$ cat src/rtl/router_pkg.sv
// Shared router definitions: flit field layout, TTL seed, encapsulator state encoding, header builder.
// The TRAIL state exists only when ENCAP_CHECKSUM_EN is defined.
package router_pkg;

  localparam int FLIT_W = 64;

  localparam int TTL_LSB = 62;
  localparam int TTL_W   = 2;
  localparam int SRC_LSB = 60;
  localparam int SRC_W   = 2;
  localparam int DST_LSB = 50;
  localparam int DST_W   = 10;
  localparam int HDR_LSB = 41;
  localparam int HDR_W   = 9;
  localparam int SEQ_LSB = 36;
  localparam int SEQ_W   = 5;

  localparam logic [TTL_W-1:0] TTL_INIT = 2'b11;

  typedef enum logic [2:0] {
    S_IDLE,
    S_HDR,
    S_RD,
    S_WAIT,
    S_WR,
`ifdef ENCAP_CHECKSUM_EN
    S_TRAIL,
`endif
    S_DONE
  } encap_state_e;

  // Header flit: TTL | src | dst | header info | sequence | zero fill
  function automatic logic [FLIT_W-1:0] build_hdr_flit(
    input logic [SRC_W-1:0] src,
    input logic [DST_W-1:0] dst,
    input logic [HDR_W-1:0] hdr,
    input logic [SEQ_W-1:0] seq
  );
    logic [FLIT_W-1:0] f;
    f = '0;
    f[TTL_LSB +: TTL_W] = TTL_INIT;
    f[SRC_LSB +: SRC_W] = src;
    f[DST_LSB +: DST_W] = dst;
    f[HDR_LSB +: HDR_W] = hdr;
    f[SEQ_LSB +: SEQ_W] = seq;
    return f;
  endfunction

endpackage

$ cat src/rtl/pkt_encap_if.sv
// Encapsulator bus bundle: controller start/parameters, local buffer read port, FIFO write port.
// master = encapsulator side, slave = environment (controller, buffer, FIFO).
interface pkt_encap_if #(
  parameter int ADDR_W = 10,
  parameter int DATA_W = 64
);
  logic              start_encap_pkt;
  logic [ADDR_W-1:0] router_dst_addr_send;
  logic [8:0]        header_pkt_send;
  logic [ADDR_W-1:0] src_base_addr;
  logic              mem_rd_en;
  logic [ADDR_W-1:0] mem_rd_addr;
  logic [DATA_W-1:0] mem_rd_data;
  logic              fifo_full;
  logic              fifo_wr_en;
  logic [DATA_W-1:0] fifo_wr_data;
  logic              encap_done;
  logic              busy;

  modport master (
    input  start_encap_pkt, router_dst_addr_send, header_pkt_send, src_base_addr,
    input  mem_rd_data, fifo_full,
    output mem_rd_en, mem_rd_addr, fifo_wr_en, fifo_wr_data, encap_done, busy
  );

  modport slave (
    output start_encap_pkt, router_dst_addr_send, header_pkt_send, src_base_addr,
    output mem_rd_data, fifo_full,
    input  mem_rd_en, mem_rd_addr, fifo_wr_en, fifo_wr_data, encap_done, busy
  );
endinterface

$ cat src/rtl/pkt_encap.sv
// Frame encapsulator: header flit + NUMBER_PACKET payload flits from the local buffer into FIFO 0.
// Define ENCAP_CHECKSUM_EN to append an XOR-of-payload trailer flit before completion.
module pkt_encap
  import router_pkg::*;
#(
  parameter int AURORA_DATA_WIDTH      = 64,
  parameter int ADDR_WIDTH             = 10,
  parameter int NUMBER_PACKET          = 19,
  parameter int RECOGNIZE_ROUTER_WIDTH = 2,
  parameter int SRC_ROUTER_ID          = 0
) (
  input  logic      clk,
  input  logic      rst_n,
  pkt_encap_if.master bus
);

  localparam int IDX_W = (NUMBER_PACKET > 1) ? $clog2(NUMBER_PACKET) : 1;
  localparam logic [IDX_W-1:0] LAST_IDX = IDX_W'(NUMBER_PACKET - 1);
  localparam logic [RECOGNIZE_ROUTER_WIDTH-1:0] SRC_ID = RECOGNIZE_ROUTER_WIDTH'(SRC_ROUTER_ID);

  encap_state_e state, nxt;

  logic [ADDR_WIDTH-1:0]        dst_q;
  logic [8:0]                   hdr_q;
  logic [ADDR_WIDTH-1:0]        base_q;
  logic [IDX_W-1:0]             idx_q;
  logic [SEQ_W-1:0]             seq_q;
  logic [AURORA_DATA_WIDTH-1:0] hold_q;
`ifdef ENCAP_CHECKSUM_EN
  logic [AURORA_DATA_WIDTH-1:0] cksum_q;
`endif

  logic [AURORA_DATA_WIDTH-1:0] hdr_flit;
  logic                         last;

  assign hdr_flit = AURORA_DATA_WIDTH'(build_hdr_flit(SRC_W'(SRC_ID), DST_W'(dst_q), hdr_q, seq_q));
  assign last     = (idx_q == LAST_IDX);
  assign bus.busy = (state != S_IDLE);

  always_ff @(posedge clk or negedge rst_n) begin
    if (!rst_n) state <= S_IDLE;
    else        state <= nxt;
  end

  // Writes are gated combinationally by fifo_full, so a stalled flit simply
  // holds its state; the buffer is never re-read.
  always_comb begin
    nxt              = state;
    bus.mem_rd_en    = 1'b0;
    bus.mem_rd_addr  = '0;
    bus.fifo_wr_en   = 1'b0;
    bus.fifo_wr_data = '0;
    bus.encap_done   = 1'b0;
    case (state)
      S_IDLE: if (bus.start_encap_pkt) nxt = S_HDR;
      S_HDR: begin
        bus.fifo_wr_en   = !bus.fifo_full;
        bus.fifo_wr_data = hdr_flit;
        if (!bus.fifo_full) nxt = S_RD;
      end
      S_RD: begin
        bus.mem_rd_en   = 1'b1;
        bus.mem_rd_addr = base_q + ADDR_WIDTH'(idx_q);
        nxt             = S_WAIT;
      end
      S_WAIT: nxt = S_WR;
      S_WR: begin
        bus.fifo_wr_en   = !bus.fifo_full;
        bus.fifo_wr_data = hold_q;
        if (!bus.fifo_full) begin
`ifdef ENCAP_CHECKSUM_EN
          nxt = last ? S_TRAIL : S_RD;
`else
          nxt = last ? S_DONE : S_RD;
`endif
        end
      end
`ifdef ENCAP_CHECKSUM_EN
      S_TRAIL: begin
        bus.fifo_wr_en   = !bus.fifo_full;
        bus.fifo_wr_data = cksum_q;
        if (!bus.fifo_full) nxt = S_DONE;
      end
`endif
      S_DONE: begin
        bus.encap_done = 1'b1;
        nxt            = S_IDLE;
      end
      default: nxt = S_IDLE;
    endcase
  end

  always_ff @(posedge clk or negedge rst_n) begin
    if (!rst_n) begin
      dst_q   <= '0;
      hdr_q   <= '0;
      base_q  <= '0;
      idx_q   <= '0;
      seq_q   <= '0;
      hold_q  <= '0;
`ifdef ENCAP_CHECKSUM_EN
      cksum_q <= '0;
`endif
    end else begin
      case (state)
        S_IDLE: if (bus.start_encap_pkt) begin
          dst_q   <= bus.router_dst_addr_send;
          hdr_q   <= bus.header_pkt_send;
          base_q  <= bus.src_base_addr;
          idx_q   <= '0;
`ifdef ENCAP_CHECKSUM_EN
          cksum_q <= '0;
`endif
        end
        S_WAIT: hold_q <= bus.mem_rd_data;
        S_WR: if (!bus.fifo_full) begin
          if (!last) idx_q <= idx_q + IDX_W'(1);
`ifdef ENCAP_CHECKSUM_EN
          cksum_q <= cksum_q ^ hold_q;
`endif
        end
        S_DONE: seq_q <= seq_q + SEQ_W'(1);
        default: ;
      endcase
    end
  end

endmodule

$ cat src/flat_wrapper.sv
// flat-port wrapper written by rule: the top's interface ports become plain ports
module pkt_encap_flat import router_pkg::*;
#(
  parameter int AURORA_DATA_WIDTH      = 64,
  parameter int ADDR_WIDTH             = 10,
  parameter int NUMBER_PACKET          = 19,
  parameter int RECOGNIZE_ROUTER_WIDTH = 2,
  parameter int SRC_ROUTER_ID          = 0
)
  (clk, rst_n, bus_start_encap_pkt, bus_router_dst_addr_send, bus_header_pkt_send, bus_src_base_addr, bus_mem_rd_data, bus_fifo_full, bus_mem_rd_en, bus_mem_rd_addr, bus_fifo_wr_en, bus_fifo_wr_data, bus_encap_done, bus_busy);
  pkt_encap_if #(.ADDR_W((10)), .DATA_W((64))) bus_i ();
  input  logic clk;
  input  logic rst_n;
  input wire logic [$bits(bus_i.start_encap_pkt)-1:0] bus_start_encap_pkt;
  input wire logic [$bits(bus_i.router_dst_addr_send)-1:0] bus_router_dst_addr_send;
  input wire logic [$bits(bus_i.header_pkt_send)-1:0] bus_header_pkt_send;
  input wire logic [$bits(bus_i.src_base_addr)-1:0] bus_src_base_addr;
  input wire logic [$bits(bus_i.mem_rd_data)-1:0] bus_mem_rd_data;
  input wire logic [$bits(bus_i.fifo_full)-1:0] bus_fifo_full;
  output wire logic [$bits(bus_i.mem_rd_en)-1:0] bus_mem_rd_en;
  output wire logic [$bits(bus_i.mem_rd_addr)-1:0] bus_mem_rd_addr;
  output wire logic [$bits(bus_i.fifo_wr_en)-1:0] bus_fifo_wr_en;
  output wire logic [$bits(bus_i.fifo_wr_data)-1:0] bus_fifo_wr_data;
  output wire logic [$bits(bus_i.encap_done)-1:0] bus_encap_done;
  output wire logic [$bits(bus_i.busy)-1:0] bus_busy;
  assign bus_i.start_encap_pkt = bus_start_encap_pkt;
  assign bus_i.router_dst_addr_send = bus_router_dst_addr_send;
  assign bus_i.header_pkt_send = bus_header_pkt_send;
  assign bus_i.src_base_addr = bus_src_base_addr;
  assign bus_i.mem_rd_data = bus_mem_rd_data;
  assign bus_i.fifo_full = bus_fifo_full;
  assign bus_mem_rd_en = bus_i.mem_rd_en;
  assign bus_mem_rd_addr = bus_i.mem_rd_addr;
  assign bus_fifo_wr_en = bus_i.fifo_wr_en;
  assign bus_fifo_wr_data = bus_i.fifo_wr_data;
  assign bus_encap_done = bus_i.encap_done;
  assign bus_busy = bus_i.busy;
  pkt_encap #(.AURORA_DATA_WIDTH(AURORA_DATA_WIDTH), .ADDR_WIDTH(ADDR_WIDTH), .NUMBER_PACKET(NUMBER_PACKET), .RECOGNIZE_ROUTER_WIDTH(RECOGNIZE_ROUTER_WIDTH), .SRC_ROUTER_ID(SRC_ROUTER_ID)) u_core (.clk(clk), .rst_n(rst_n), .bus(bus_i));
endmodule
$ cat config.mk
export PLATFORM = ihp-sg13g2
export DESIGN_NAME = pkt_encap_flat
export DESIGN_NICKNAME = d
export VERILOG_FILES = /design/src/rtl/router_pkg.sv /design/src/rtl/pkt_encap_if.sv /design/src/rtl/pkt_encap.sv /design/src/flat_wrapper.sv
export SDC_FILE = /design/constraint.sdc
export NUM_CORES = 1
export LEC_CHECK = 0
export BUFFER_PORTS_ARGS = -buffer_cell sg13g2_buf_2
export CORE_MARGIN = 35
export CORE_UTILIZATION = 30
export DETAILED_ROUTE_END_ITERATION = 10
export PLACE_DENSITY = 0.57
export SETUP_SLACK_MARGIN = 0.1
export SYNTH_ARGS = -nofsm -noshare
export SYNTH_HDL_FRONTEND = slang
export SYNTH_SLANG_ARGS = --single-unit
$ cat constraint.sdc
create_clock -name clk -period 2.9 [get_ports clk]
set_input_delay 0.145 -clock clk [delete_from_list [all_inputs] [get_ports clk]]
set_output_delay 0.145 -clock clk [all_outputs]
set_load 0.01 [all_outputs]
$ cat ihp-sg13g2_excerpts/config.mk
# From ihp-sg13g2/config.mk (excerpt)
# The design's config.mk overrides what is set with ?=.
export DONT_USE_CELLS += \
sg13g2_lgcp_1 \
sg13g2_sighold \
sg13g2_slgcp_1 \
sg13g2_dfrbp_2
export IO_PLACER_V ?= Metal2
export IO_PLACER_H ?= Metal3
export CORE_MARGIN ?= 17.5
export PLACE_DENSITY ?= 0.65
export MIN_ROUTING_LAYER    ?= Metal2
export MAX_ROUTING_LAYER    ?= Metal5
$ cat ihp-sg13g2_excerpts/tech.lef
# From ihp-sg13g2/lef/sg13g2_tech.lef (excerpt)
LAYER Metal1
  TYPE ROUTING ;
  DIRECTION HORIZONTAL ;
  PITCH 0.42 ;
  WIDTH 0.16 ;
END Metal1
LAYER Metal2
  TYPE ROUTING ;
  DIRECTION VERTICAL ;
  PITCH 0.48 ;
  WIDTH 0.20 ;
END Metal2
LAYER Metal3
  TYPE ROUTING ;
  DIRECTION HORIZONTAL ;
  PITCH 0.42 ;
  WIDTH 0.20 ;
END Metal3
LAYER Metal4
  TYPE ROUTING ;
  DIRECTION VERTICAL ;
  PITCH 0.48 ;
  WIDTH 0.20 ;
END Metal4
LAYER Metal5
  TYPE ROUTING ;
  DIRECTION HORIZONTAL ;
  PITCH 0.42 ;
  WIDTH 0.20 ;
END Metal5
# From ihp-sg13g2/lef/sg13g2_stdcell.lef (excerpt)
SITE CoreSite
  CLASS CORE ;
  SIZE 0.48 BY 3.78 ;
END CoreSite
$ cat ihp-sg13g2_excerpts/setRC.tcl
# From ihp-sg13g2/setRC.tcl (excerpt)
# kohm/um and pF/um, for estimates until the routed wires are extracted.
set_layer_rc -layer Metal2 -resistance 2.53519E-03 -capacitance 1.69121E-04
set_layer_rc -layer Metal3 -resistance 1.54329E-03 -capacitance 1.82832E-04
set_layer_rc -layer Metal4 -resistance 6.31424E-04 -capacitance 1.66454E-04
set_layer_rc -layer Metal5 -resistance 6.84051E-04 -capacitance 8.57431E-05
set_wire_rc -signal -resistance 2.07259E-03 -capacitance 1.73072E-04
set_wire_rc -clock -resistance 2.48603E-03 -capacitance 1.44812E-04
$ cat ihp-sg13g2_excerpts/cells.lib
/* An excerpt, not the whole library; the values are those that the flow read. It holds, for a
   selection of cell families, the type with the most instances after synthesis of the first run. It
   also covers part of the worst setup path after layout of the first run. Some of that path's arcs
   have their delay table, with only the index points near the path's slews and loads. Everything
   else is left out. */
/* ihp-sg13g2/lib/sg13g2_stdcell_typ_1p20V_25C.lib */
library (sg13g2_stdcell_typ_1p20V_25C) {
  delay_model : table_lookup;
  capacitive_load_unit (1,pf);
  leakage_power_unit : "1pW";
  time_unit : "1ns";
  voltage_unit : "1V";
  nom_temperature : 25;
  nom_voltage : 1.2;
  operating_conditions (sg13g2_stdcell_typ_1p20V_25C) {
    process : 1;
    temperature : 25;
    voltage : 1.2;
  }
  lu_table_template (TIMING_DELAY_7x7ds1) {
    variable_1 : input_net_transition;
    variable_2 : total_output_net_capacitance;
  }
  cell (sg13g2_and2_1) {
    area : 9.072;
    cell_leakage_power : 137.61;
    pin (X) {
      direction : "output";
      function : "(A*B)";
      max_capacitance : 0.3;
    }
    pin (A) {
      direction : "input";
      capacitance : 0.00254256;
    }
    pin (B) {
      direction : "input";
      capacitance : 0.00253612;
    }
  }
  cell (sg13g2_buf_1) {
    area : 7.2576;
    pin (X) {
      direction : "output";
      function : "A";
      max_capacitance : 0.3;
      timing () {
        related_pin : "A";
        timing_sense : positive_unate;
        timing_type : combinational;
        cell_rise (TIMING_DELAY_7x7ds1) {
          index_1 ("0.174, 0.3294");
          index_2 ("0.0234, 0.039, 0.0648");
          values ( \
            "0.170779, 0.214343, 0.286279", \
            "0.202704, 0.246186, 0.317797" \
          );
        }
      }
    }
    pin (A) {
      direction : "input";
      capacitance : 0.00226339;
    }
  }
  cell (sg13g2_dfrbpq_1) {
    area : 48.9888;
    cell_leakage_power : 510.516;
    pin (Q) {
      direction : "output";
      function : "IQ";
      max_capacitance : 0.3;
      timing () {
        related_pin : "CLK";
        timing_sense : non_unate;
        timing_type : rising_edge;
        cell_rise (TIMING_DELAY_7x7ds1) {
          index_1 ("0.0186, 0.0966, 0.174");
          index_2 ("0.001, 0.0234");
          values ( \
            "0.156312, 0.221556", \
            "0.193883, 0.259702", \
            "0.219552, 0.28525" \
          );
        }
      }
    }
    pin (CLK) {
      direction : "input";
      capacitance : 0.00276968;
    }
    pin (D) {
      direction : "input";
      capacitance : 0.00141962;
    }
    pin (RESET_B) {
      direction : "input";
      capacitance : 0.00508666;
    }
    ff (IQ,IQN) {
      clear : "RESET_B'";
      clocked_on : "CLK";
      next_state : "D";
    }
  }
  cell (sg13g2_inv_1) {
    area : 5.4432;
    pin (Y) {
      direction : "output";
      function : "!(A)";
      max_capacitance : 0.3;
      timing () {
        related_pin : "A";
        timing_sense : negative_unate;
        timing_type : combinational;
        cell_rise (TIMING_DELAY_7x7ds1) {
          index_1 ("0.0186, 0.0966");
          index_2 ("0.001, 0.0234");
          values ( \
            "0.0205647, 0.0848969", \
            "0.0398334, 0.127379" \
          );
        }
      }
    }
    pin (A) {
      direction : "input";
      capacitance : 0.00286745;
    }
  }
  cell (sg13g2_mux2_1) {
    area : 18.144;
    cell_leakage_power : 246.339;
    pin (X) {
      direction : "output";
      function : "(!S*A0)+(S*A1)";
      max_capacitance : 0.3;
    }
    pin (A0) {
      direction : "input";
      capacitance : 0.00278055;
    }
    pin (A1) {
      direction : "input";
      capacitance : 0.00288461;
    }
    pin (S) {
      direction : "input";
      capacitance : 0.00505031;
    }
  }
  cell (sg13g2_nor2b_1) {
    area : 9.072;
    pin (Y) {
      direction : "output";
      function : "!(A+!B_N)";
      max_capacitance : 0.3;
      timing () {
        related_pin : "B_N";
        timing_sense : positive_unate;
        timing_type : combinational;
        cell_rise (TIMING_DELAY_7x7ds1) {
          index_1 ("0.0186, 0.0966, 0.174");
          index_2 ("0.001, 0.0234, 0.039, 0.0648");
          values ( \
            "0.0718906, 0.203199, 0.292994, 0.441362", \
            "0.105429, 0.236985, 0.327056, 0.475574", \
            "0.126989, 0.258726, 0.348764, 0.49739" \
          );
        }
      }
    }
    pin (A) {
      direction : "input";
      capacitance : 0.00292348;
    }
    pin (B_N) {
      direction : "input";
      capacitance : 0.00226593;
    }
  }
}
; ---- Use of the excerpt's cells after synthesis of the first run
[synth_cells_by_type]
columns = cell, n, total_area_um2
row1 = dfrbpq_1, 106, 5192.8
row2 = mux2_1, 95, 1723.7
row3 = and2_1, 45, 408.2
row4 = inv_1, 35, 190.5
row5 = buf_1, 10, 72.6
row6 = nor2b_1, 2, 18.1
row7 = types not in the excerpt (23), 137, 1423.3
row8 = total, 430, 9029.3

; ---- Worst setup path after layout of the first run, arc by arc
; With extracted wires. A load is pins plus wire; the timer also models wire resistance, so a delay can differ from the table's value at that load.
[layout_launch]
path_type = register to output
launch_clock_arrival_ns = 0.2960
[layout_arcs]
columns = cell, pins, edge_in_out, input_wire_delay_ns, input_transition_ns, load_cap_pF, cell_delay_ns, t_out_ns
row1 = dfrbpq_1, CLK -> Q, rise -> rise, 0.0000, 0.0295, 0.0188, 0.2133, 0.5093
row2 = nor2b_1, B_N -> Y, rise -> rise, 0.0003, 0.0839, 0.0150, 0.1821, 0.6917
row3 = nor2b_1, B_N -> Y, rise -> rise, 0.0001, 0.1429, 0.0281, 0.2767, 0.9685
row4 = buf_1, A -> X, rise -> rise, 0.0001, 0.2451, 0.0497, 0.2581, 1.2267
row5 = buf_1, A -> X, rise -> rise, 0.0012, 0.2078, 0.0366, 0.2144, 1.4423
row6 = a22oi_1, B1 -> Y, rise -> fall, 0.0002, 0.1551, 0.0082, 0.1146, 1.5572
row7 = inv_1, A -> Y, fall -> rise, 0.0001, 0.0844, 0.0035, 0.0462, 1.6035
row8 = buf_2, A -> X, rise -> rise, 0.0000, 0.0351, 0.0144, 0.0845, 1.6880
[layout_capture]
arrival_ns = 1.6883
required_time_ns = 2.7550
setup_slack_ns = 1.0667

==> impl_metrics.env, run 1 <==
export IMPL_finish_utilization_pct=39.1
export IMPL_area_growth_pct=27.7
export IMPL_fin_crit_sh_pct=63.2
export IMPL_synth_nets=527
export IMPL_setup_tns_ns=0
export IMPL_dp_cells=622
export IMPL_crit_required_ns=2.76
export IMPL_netlist_area_sq_um=9030
export IMPL_finalClockSkew_ns=0.00439
export IMPL_clockBufferDepth=2
export IMPL_maxSlewViolCount=0
export IMPL_grt_max_degree=17
export IMPL_final_common_cell="buf_2"
export IMPL_rsz0062_at_grt="false"
export IMPL_drtIter0Drc=124
export IMPL_path_max_fanout=8
export IMPL_relSlewSlack_pct=87.4
export IMPL_clock_sinks=106
export IMPL_antenna_found_initial=0
export IMPL_arrival_ns=1.69
export IMPL_dr_wl_metal3_um=10900
export IMPL_pre_cts_ws_ns=1.34
export IMPL_yosys_warnings=1
export IMPL_synthCells=430
export IMPL_synth_top_cells_by_area="dfrbpq_1, mux2_1, and2_1"
export IMPL_hold_class="input port to register"
export IMPL_fin_ws_ns=1.07
export IMPL_place_congestion=0.568
export IMPL_first_global_vias=4223
export IMPL_fp_dieW_um=243
export IMPL_cap_viol_max_count=0
export IMPL_dp_hpwl_um=19700
export IMPL_synth_distinct_cells=29
export IMPL_yosysTopAreaCellShare_pct=57.5
export IMPL_clock_latency_ns=0.30
export IMPL_endpoint_kind="primary output"
export IMPL_cts_htree_levels=4
export IMPL_outcome="finished with violations"
export IMPL_rows=45
export IMPL_ir_worst_vdd_mv=8.52
export IMPL_core_sq_um=29500
export IMPL_min_period_ns=1.83
export IMPL_wirelength_um=23400
export IMPL_ys_ff_latch=106
export IMPL_portBuffers=174
export IMPL_finalNonFillerCells=650
export IMPL_cts_resized_gates=0
export IMPL_fp_dieH_um=243
export IMPL_grt_ovfl_total=0
export IMPL_dieArea_sq_um=59300
export IMPL_path_class="register to primary output"
export IMPL_wl_metal4_um=273
export IMPL_finalHoldViolCount=0
export IMPL_finalNetCount=743
export IMPL_cts_buffers=17
export IMPL_p_leak_uw=1.20
export IMPL_synth_sequential_area_ratio_pct=57.5
export IMPL_start_util_pct=30.6
export IMPL_route_detailed_wl_per_inst_um=35.9
export IMPL_drc=0
export IMPL_viasPerCell=5.83
export IMPL_yosysTopAreaCell="dfrbpq_1"
export IMPL_cts_clk_slew_worst_paths_ns=0.03
export IMPL_cts_setup_buffers=0
export IMPL_cp_start_kind="register"
export IMPL_pwr_density_cell_nw_per_um2=521
export IMPL_route_vias_total=3791
export IMPL_layout_common_cells="buf_2, dfrbpq_1, mux2_1, and2_1, buf_1"
export IMPL_tritoncts="built"
export IMPL_num_io_pins=175
export IMPL_drive_above_1_share_pct=30.2
export IMPL_max_freq_mhz=545
export IMPL_antenna_cells=0
export IMPL_finalSetupViolCount=0
export IMPL_r2r_slack_ns=1.41
export IMPL_tap_cells=0
export IMPL_max_slew_worst_pin_slew_ns=0.317
export IMPL_postCtsHoldBufs=1
export IMPL_firstDrtPassIters=4
export IMPL_syn_avg_cell_area_sq_um=21.0
export IMPL_grt_use_total_pct=5.18
export IMPL_violations="max-fanout violations"
export IMPL_grt_pass1_wl_um=33000
export IMPL_root_buffer="buf_8"
export IMPL_postRouteAntennaNets=0
export IMPL_drv_fanout=1
export IMPL_wl_metal2_um=12200
## registers in the layout (all words and copies together), names as in the netlist
register / cells
u_core.base_q: 10
u_core.hold_q: 64
u_core.state: 3
u_core.idx_q: 5
u_core.seq_q: 5
u_core.dst_q: 10
u_core.hdr_q: 9
## stage by stage
stage	total power [uW]	hold slack, ns	cell area [sq um]
detailed placement	4810	0.288	10700
global placement	4770	0.282	10700
floorplan	4180	0.224	9030
global route	6320	0.00111	11500
finish	6000	0.0359	11500
CTS	6080	0.00918	11500
## worst max-delay path: stages (launching register included)
cell and delay, ns:
dfrbpq_1 0.21, nor2b_1 0.18, nor2b_1 0.28, buf_1 0.26
buf_1 0.21, a22oi_1 0.11, inv_1 0.05, buf_2 0.08
## metal layers
metal,track usage (%),part of all wire (%),vias up
Metal1,-,-,1983
Metal2,12.1,52,1761
Metal3,8.85,47,47
Metal4,0.0585,1.2,0
Metal5,0,0,-
## Yosys cell counts
master	count
nand2b_2	1
nor3_1	4
buf_16	1
nand3_1	4
buf_1	10
or3_1	2
nor3_2	3
a22oi_1	26
and3_1	2
a21oi_1	6
nand2b_1	3
o21ai_1	13
a21oi_2	1
nand3b_1	2
nand2_1	12
mux2_1	95
and2_1	45
a21o_1	4
xnor2_1	10
a221oi_1	2
buf_2	15
nor2b_1	2
dfrbpq_1	106
xor2_1	2
inv_1	35
buf_4	1
nor2_1	19
nand4_1	2
or2_1	2
## path summary, 6_finish.rpt
check	startpoint	end	depth (start not counted)
worst max register to register	u_core.state[0]	u_core.hold_q[14]	5
max in group asynchronous	rst_n	u_core.hold_q[39]	4
worst max-delay path	u_core.state[0]	bus_fifo_wr_data[47]	7
worst min-delay path	bus_mem_rd_data[31]	u_core.hold_q[31]	2
min in group asynchronous	rst_n	u_core.dst_q[9]	1
worst min register to register	u_core.seq_q[4]	u_core.seq_q[4]	1
## report_power, final
part	total, uW	internal (uW)	switching [uW]
clock	1250	832	420
combinational	1540	855	688
sequential	3210	2940	267
total	6000	4630	1380
## final cells by class
class	instances	area, sq um
Inverter	35	191
Timing Repair Buffer	224	1990
Sequential cell	106	5190
Multi-Input combinational cell	262	3380
Clock buffer	17	749
Fill cell	1821	17900
Clock inverter	6	32.7
## kinds of logic (layout without fill, tap and decap cells)
logic type,Yosys count,in the layout,share of synthesized area (%)
DFF,106,106,57.5
and+or+nand+nor,103,103,10.3
muxes,95,95,19.1
buffers and inverters,62,282,5.08
AOI/OAI and AO/OA,52,52,6.08
xor gates and xnor gates,12,12,1.93
No activity file was read; power rests on OpenSTA's default activity.
==> run 2: changes to the inputs <==
PLACE_DENSITY = 0.59   (was 0.57)
clock period = 1.6 ns   (was 2.9 ns; I/O delays follow)
==> run 2 against run 1 <==
  * Die area is the same
  * Sequential share of layout area shrank 5.9 points
  * Cell count grew 18%
  * Power grew 88%
  * The run still ends with max-fanout violations unresolved
  * Clock skew grew 0.0011 ns
==> impl_metrics.env, run 2 (synthesis results as in run 1) <==
export IMPL_core_sq_um=29500
export IMPL_largest_register="u_core.hold_q"
export IMPL_cts_htree_levels=4
export IMPL_critPathBufInv=2
export IMPL_relSlewSlack_pct=89.6
export IMPL_finalClockSkew_ns=0.00550
export IMPL_reg2reg_from="u_core.state[0]"
export IMPL_layout_common_cells="buf_2, dfrbpq_1, mux2_1, dlygate4sd3_1, buf_1"
export IMPL_p_comb_share_pct=27.9
export IMPL_r2r_slack_ns=0.42
export IMPL_grt_use_total_pct=5.60
export IMPL_cts_buffers=17
export IMPL_finish_utilization_pct=45.1
export IMPL_switching_share_pct=23.2
export IMPL_cap_viol_max_count=0
export IMPL_crit_slowest_cell="dfrbpq_2"
export IMPL_wl_metal2_um=13400
export IMPL_dp_cells=632
export IMPL_crit_family="compound AO/OA/AOI/OAI gates"
export IMPL_max_freq_mhz=701
export IMPL_hold_class="input port to asynchronous set/reset pin"
export IMPL_clkPwrFrac_pct=20.2
export IMPL_slowest_delay_ns=0.20
export IMPL_first_global_vias=4653
export IMPL_p_sw_uw=2610
export IMPL_tap_cells=0
export IMPL_viasPerCell=5.54
export IMPL_finalNonFillerCells=765
export IMPL_seqCellArea_sq_um=5200
export IMPL_fp_dieH_um=243
export IMPL_fin_crit_sh_pct=89.2
export IMPL_final_common_cell="buf_2"
export IMPL_drv_fanout=1
export IMPL_postRouteAntennaNets=0
export IMPL_drive_above_1_share_pct=29.8
export IMPL_multiInputGateArea_sq_um=3420
export IMPL_place_congestion=0.571
export IMPL_route_vias_total=4236
export IMPL_rr_endpoint="u_core.hold_q[21]"
export IMPL_violations="max-fanout violations"
export IMPL_arrival_ns=1.35
export IMPL_cpMostUsedCell="buf_2"
export IMPL_finalHoldViolCount=0
export IMPL_drc=0
export IMPL_min_period_ns=1.43
export IMPL_rsz0062_at_grt="true"
export IMPL_path_class="register to primary output"
export IMPL_grt_max_degree=17
export IMPL_drtIter0Drc=187
export IMPL_start_util_pct=30.6
export IMPL_clock_sinks=106
export IMPL_crit_required_ns=1.52
export IMPL_path_max_fanout=6
export IMPL_finalNetCount=858
export IMPL_ir_worst_vdd_mv=7.14
export IMPL_p_int_uw=8650
export IMPL_root_buffer="buf_8"
export IMPL_cts_clk_slew_worst_paths_ns=0.03
export IMPL_outcome="finished with violations"
export IMPL_seqPwrFrac_pct=51.9
export IMPL_grt_ovfl_total=0
export IMPL_wl_metal4_um=619
export IMPL_area_growth_pct=47.2
export IMPL_power_uw=11300
export IMPL_dieArea_sq_um=59300
export IMPL_antenna_cells=0
export IMPL_finalSetupViolCount=0
export IMPL_clock_latency_ns=0.30
export IMPL_largest_reg_flops=64
export IMPL_clockBufferDepth=2
export IMPL_wirelength_um=25200
export IMPL_maxSlewViolCount=0
export IMPL_fill_cells=1703
export IMPL_r2r_cells=6
export IMPL_pwr_density_cell_nw_per_um2=847
export IMPL_dr_wl_metal3_um=11200
export IMPL_setup_tns_ns=0
export IMPL_fp_dieW_um=243
export IMPL_firstDrtPassIters=4
export IMPL_dp_hpwl_um=19700
export IMPL_tritoncts="built"
export IMPL_reg_top3="u_core.hold_q: 64 flops, u_core.base_q: 10 flops, u_core.dst_q: 10 flops"
export IMPL_cp_start_kind="register"
export IMPL_max_slew_worst_pin_slew_ns=0.261
export IMPL_endpoint_kind="primary output"
export IMPL_path_cells="nand2b_2, a221oi_1, buf_2, o21ai_1, a21oi_2, mux2_1, buf_2"
export IMPL_num_io_pins=175
export IMPL_antenna_found_initial=0
export IMPL_rows=45
export IMPL_p_leak_uw=1.13
export IMPL_route_detailed_wl_per_inst_um=33.0
export IMPL_portBuffers=174
export IMPL_grt_pass1_wl_um=35800
-- run 2: worst max-delay path by stage --
stage	start	to	cells after the start
after global placement	u_core.state[0]	bus_fifo_wr_data[25]	7
after floorplan	u_core.idx_q[2]	bus_mem_rd_addr[6]	6
final	u_core.idx_q[2]	bus_mem_rd_addr[6]	7
after CTS	u_core.base_q[0]	bus_mem_rd_addr[6]	7
after global routing	u_core.idx_q[0]	bus_mem_rd_addr[6]	7
after detailed placement	u_core.idx_q[2]	bus_mem_rd_addr[6]	6
-- run 2: through the flow --
step	area, sq um	setup slack (ns)	hold slack [ns]
after floorplan	9030	0.465	0.159
after global placement	10800	0.357	0.251
after CTS	13100	0.100	0.0438
after detailed placement	10800	0.319	0.247
final	13300	0.173	0.0414
after global routing	13300	0.0781	0.0623
-- run 2: power groups by stage --
stage / clock (uW) / sequential, uW / combinational [uW]
floorplan: 0 / 5670 / 1910
global placement: 0 / 5850 / 2850
detailed placement: 0 / 5870 / 2910
CTS: 2340 / 5850 / 3090
global route: 2440 / 5960 / 3470
finish: 2280 / 5840 / 3140
-- run 2: layout make-up --
cell class / instances / share of cell area (%)
Timing Repair Buffer: 339 / 27.8
Clock inverter: 6 / 0.246
Multi-Input combinational cell: 262 / 25.7
Inverter: 35 / 1.45
Clock buffer: 17 / 5.64
Sequential cell: 106 / 39.1
-- run 2: repair_timing --
| action | 4_1_cts | 5_1_grt |
|---|---|---|
| setup buffers | 2 | 14 |
| pin swaps | 1 | 9 |
| gates resized for setup | 9 | 20 |
| hold buffers | 94 | 0 |
| endpoints found under the setup margin | 51 | 33 |
| endpoints found under the hold margin | 95 | 0 |
-- run 2: layer usage --
metal	track usage [%]	part of all wire [%]	up-vias
Metal5	0	0.0040	-
Metal4	0.110	2.5	2
Metal3	9.07	44	64
Metal2	13.7	53	1953
Metal1	-	-	2217
==> run 3: changes to the inputs <==
PLACE_DENSITY = 0.57   (was 0.59)
SLEW_MARGIN = 5   (was not set)
clock period = 1.4 ns   (was 1.6 ns; I/O delays follow)
==> run 3 against run 2 <==
  * Critical path type unchanged
  * Clock-buffer cell count stayed put
  * Critical path depth unchanged
  * Largest cell class unchanged
  * Routed wire length is 3.7% higher
  * The flow finishes with violations (max-fanout violations, negative setup slack)
  * Critical endpoint unchanged
==> impl_metrics.env, run 3 (synthesis results as in run 1) <==
export IMPL_outcome="finished with violations"
export IMPL_violations="max-fanout violations, negative setup slack"
export IMPL_grt_use_metal2_pct=14.6
export IMPL_seqCellArea_sq_um=5210
export IMPL_drc=0
export IMPL_crit_slowest_cell="dfrbpq_2"
export IMPL_finalClockSkew_ns=0.0147
export IMPL_pwr_density_cell_nw_per_um2=963
export IMPL_power_uw=13800
export IMPL_route_detailed_wl_per_inst_um=32.6
export IMPL_place_congestion=0.558
export IMPL_portBuffers=174
export IMPL_grt_use_total_pct=5.70
export IMPL_start_util_pct=30.6
export IMPL_metal4_usage_pct=0.00732
export IMPL_area_growth_pct=59.0
export IMPL_fill_cells=1620
export IMPL_clock_sinks=106
export IMPL_top_usage_layer="Metal2"
export IMPL_wl_metal4_um=365
export IMPL_cpMostUsedCell="buf_2"
export IMPL_cts_buffers=17
export IMPL_ir_worst_vdd_mv=16.8
export IMPL_reg2reg_from="u_core.state[2]"
export IMPL_postRouteAntennaNets=0
export IMPL_drive_above_1_share_pct=32.4
export IMPL_grt_use_metal3_pct=8.78
export IMPL_arrival_ns=1.37
export IMPL_layout_common_cells="buf_2, dfrbpq_1, mux2_1, dlygate4sd3_1, buf_1"
export IMPL_crit_required_ns=1.33
export IMPL_endpoint_kind="primary output"
export IMPL_grt_ovfl_total=0
export IMPL_tap_cells=0
export IMPL_final_common_cell="buf_2"
export IMPL_wirelength_um=26100
export IMPL_maxSlewViolCount=0
export IMPL_finalNetCount=896
export IMPL_cts_clk_slew_worst_paths_ns=0.03
export IMPL_num_io_pins=175
export IMPL_rows=45
export IMPL_hold_class="input port to asynchronous set/reset pin"
export IMPL_path_cells="nand3_1, a221oi_1, buf_2, o21ai_1, a21oi_2, mux2_1, buf_2"
export IMPL_slowest_delay_ns=0.19
export IMPL_drv_fanout=1
export IMPL_min_period_ns=1.44
export IMPL_wl_metal2_um=14700
export IMPL_grt_max_degree=17
export IMPL_critPathBufInv=2
export IMPL_cp_start_kind="register"
export IMPL_core_sq_um=29500
export IMPL_fp_dieH_um=243
export IMPL_max_slew_worst_pin_slew_ns=0.240
export IMPL_antenna_cells=0
export IMPL_cap_viol_max_count=0
export IMPL_clockBufferDepth=2
export IMPL_relSlewSlack_pct=90.4
export IMPL_finalHoldViolCount=0
export IMPL_tritoncts="built"
export IMPL_viasPerCell=5.45
export IMPL_fin_crit_sh_pct=103
export IMPL_finalSetupViolCount=5
export IMPL_clock_latency_ns=0.31
export IMPL_largest_register="u_core.hold_q"
export IMPL_rsz0062_at_grt="true"
export IMPL_antenna_found_initial=0
export IMPL_root_buffer="buf_8"
export IMPL_fin_ws_ns=-0.0431
export IMPL_setup_tns_ns=-0.107
export IMPL_reg_top3="u_core.hold_q: 64 flops, u_core.base_q: 10 flops, u_core.dst_q: 10 flops"
export IMPL_dieArea_sq_um=59300
export IMPL_grt_pass1_wl_um=36900
export IMPL_largest_reg_flops=64
export IMPL_multiInputGateArea_sq_um=3450
export IMPL_dp_hpwl_um=19600
export IMPL_drtIter0Drc=223
export IMPL_path_max_fanout=4
export IMPL_route_vias_total=4379
export IMPL_dr_wl_metal3_um=11000
export IMPL_path_class="register to primary output"
export IMPL_startpoint="u_core.base_q[0]"
export IMPL_fp_dieW_um=243
export IMPL_max_freq_mhz=693
export IMPL_first_global_vias=4739
export IMPL_cts_htree_levels=4
export IMPL_crit_family="compound AO/OA/AOI/OAI gates"
export IMPL_firstDrtPassIters=4
export IMPL_p_leak_uw=1.10
-- run 3: changes by cell type in the layout (fill, tap and decap cells not counted), sizes merged --
cell	before	now
buf	262	300
-- run 3: repair_timing --
item | CTS | global route
setup buffers | 32 | 18
hold buffers | 94 | 0
pin swaps | 14 | 33
endpoints found under the hold margin | 94 | 0
setup endpoints to repair | 71 | 73
resized for setup | 43 | 52
-- run 3: worst paths after layout --
kind / endpoint / slack (ns) / cells after the start
worst max-delay path: bus_mem_rd_addr[6] / -0.04 / 7
worst min-delay path: u_core.dst_q[8] / 0.04 / 1
worst max register to register: u_core.idx_q[4] / 0.08 / 10
worst min register to register: u_core.seq_q[4] / 0.28 / 1
max in group asynchronous: u_core.hold_q[14] / 0.87 / 3
min in group clk: u_core.state[1] / 0.04 / 3
-- run 3: layer usage --
metal	vias to the layer above	part of all wire (%)
Metal1	2286	-
Metal2	2023	56
Metal4	0	1.4
Metal3	70	42
Metal5	-	0
-- run 3: cell type report --
type	count	area share [%]
multi-input combinational	262	24.0
clock inverter	6	0.227
inverter	35	1.34
timing repair buffer	377	32.9
sequential	106	36.3
clock buffer	17	5.22
-- run 3: per-stage QoR --
stage	worst slack [ns]	util (%)	instances	hold WS, ns	cell area (sq um)
after floorplan	0.275	-	430	0.149	9030
after global placement	0.141	36.8	636	0.240	10900
after detailed placement	0.104	36.8	636	0.244	10900
after CTS	-0.0109	46.1	785	0.0305	13600
after global routing	-0.200	48.7	803	0.0142	14400
final	-0.0431	48.7	803	0.0395	14400
-- run 3: power breakdown --
group | internal (uW) | switching [uW]
registers | 6110 | 562
clock network | 1730 | 909
logic | 2790 | 1740
total | 10600 | 3210
-- run 3: worst register-to-register path: cells and delay by family, from the launching register on --
family	cells	stage delay, ns
simple gates	3	0.41
compound gates	2	0.14
flops	1	0.22
buf+inv	5	0.43
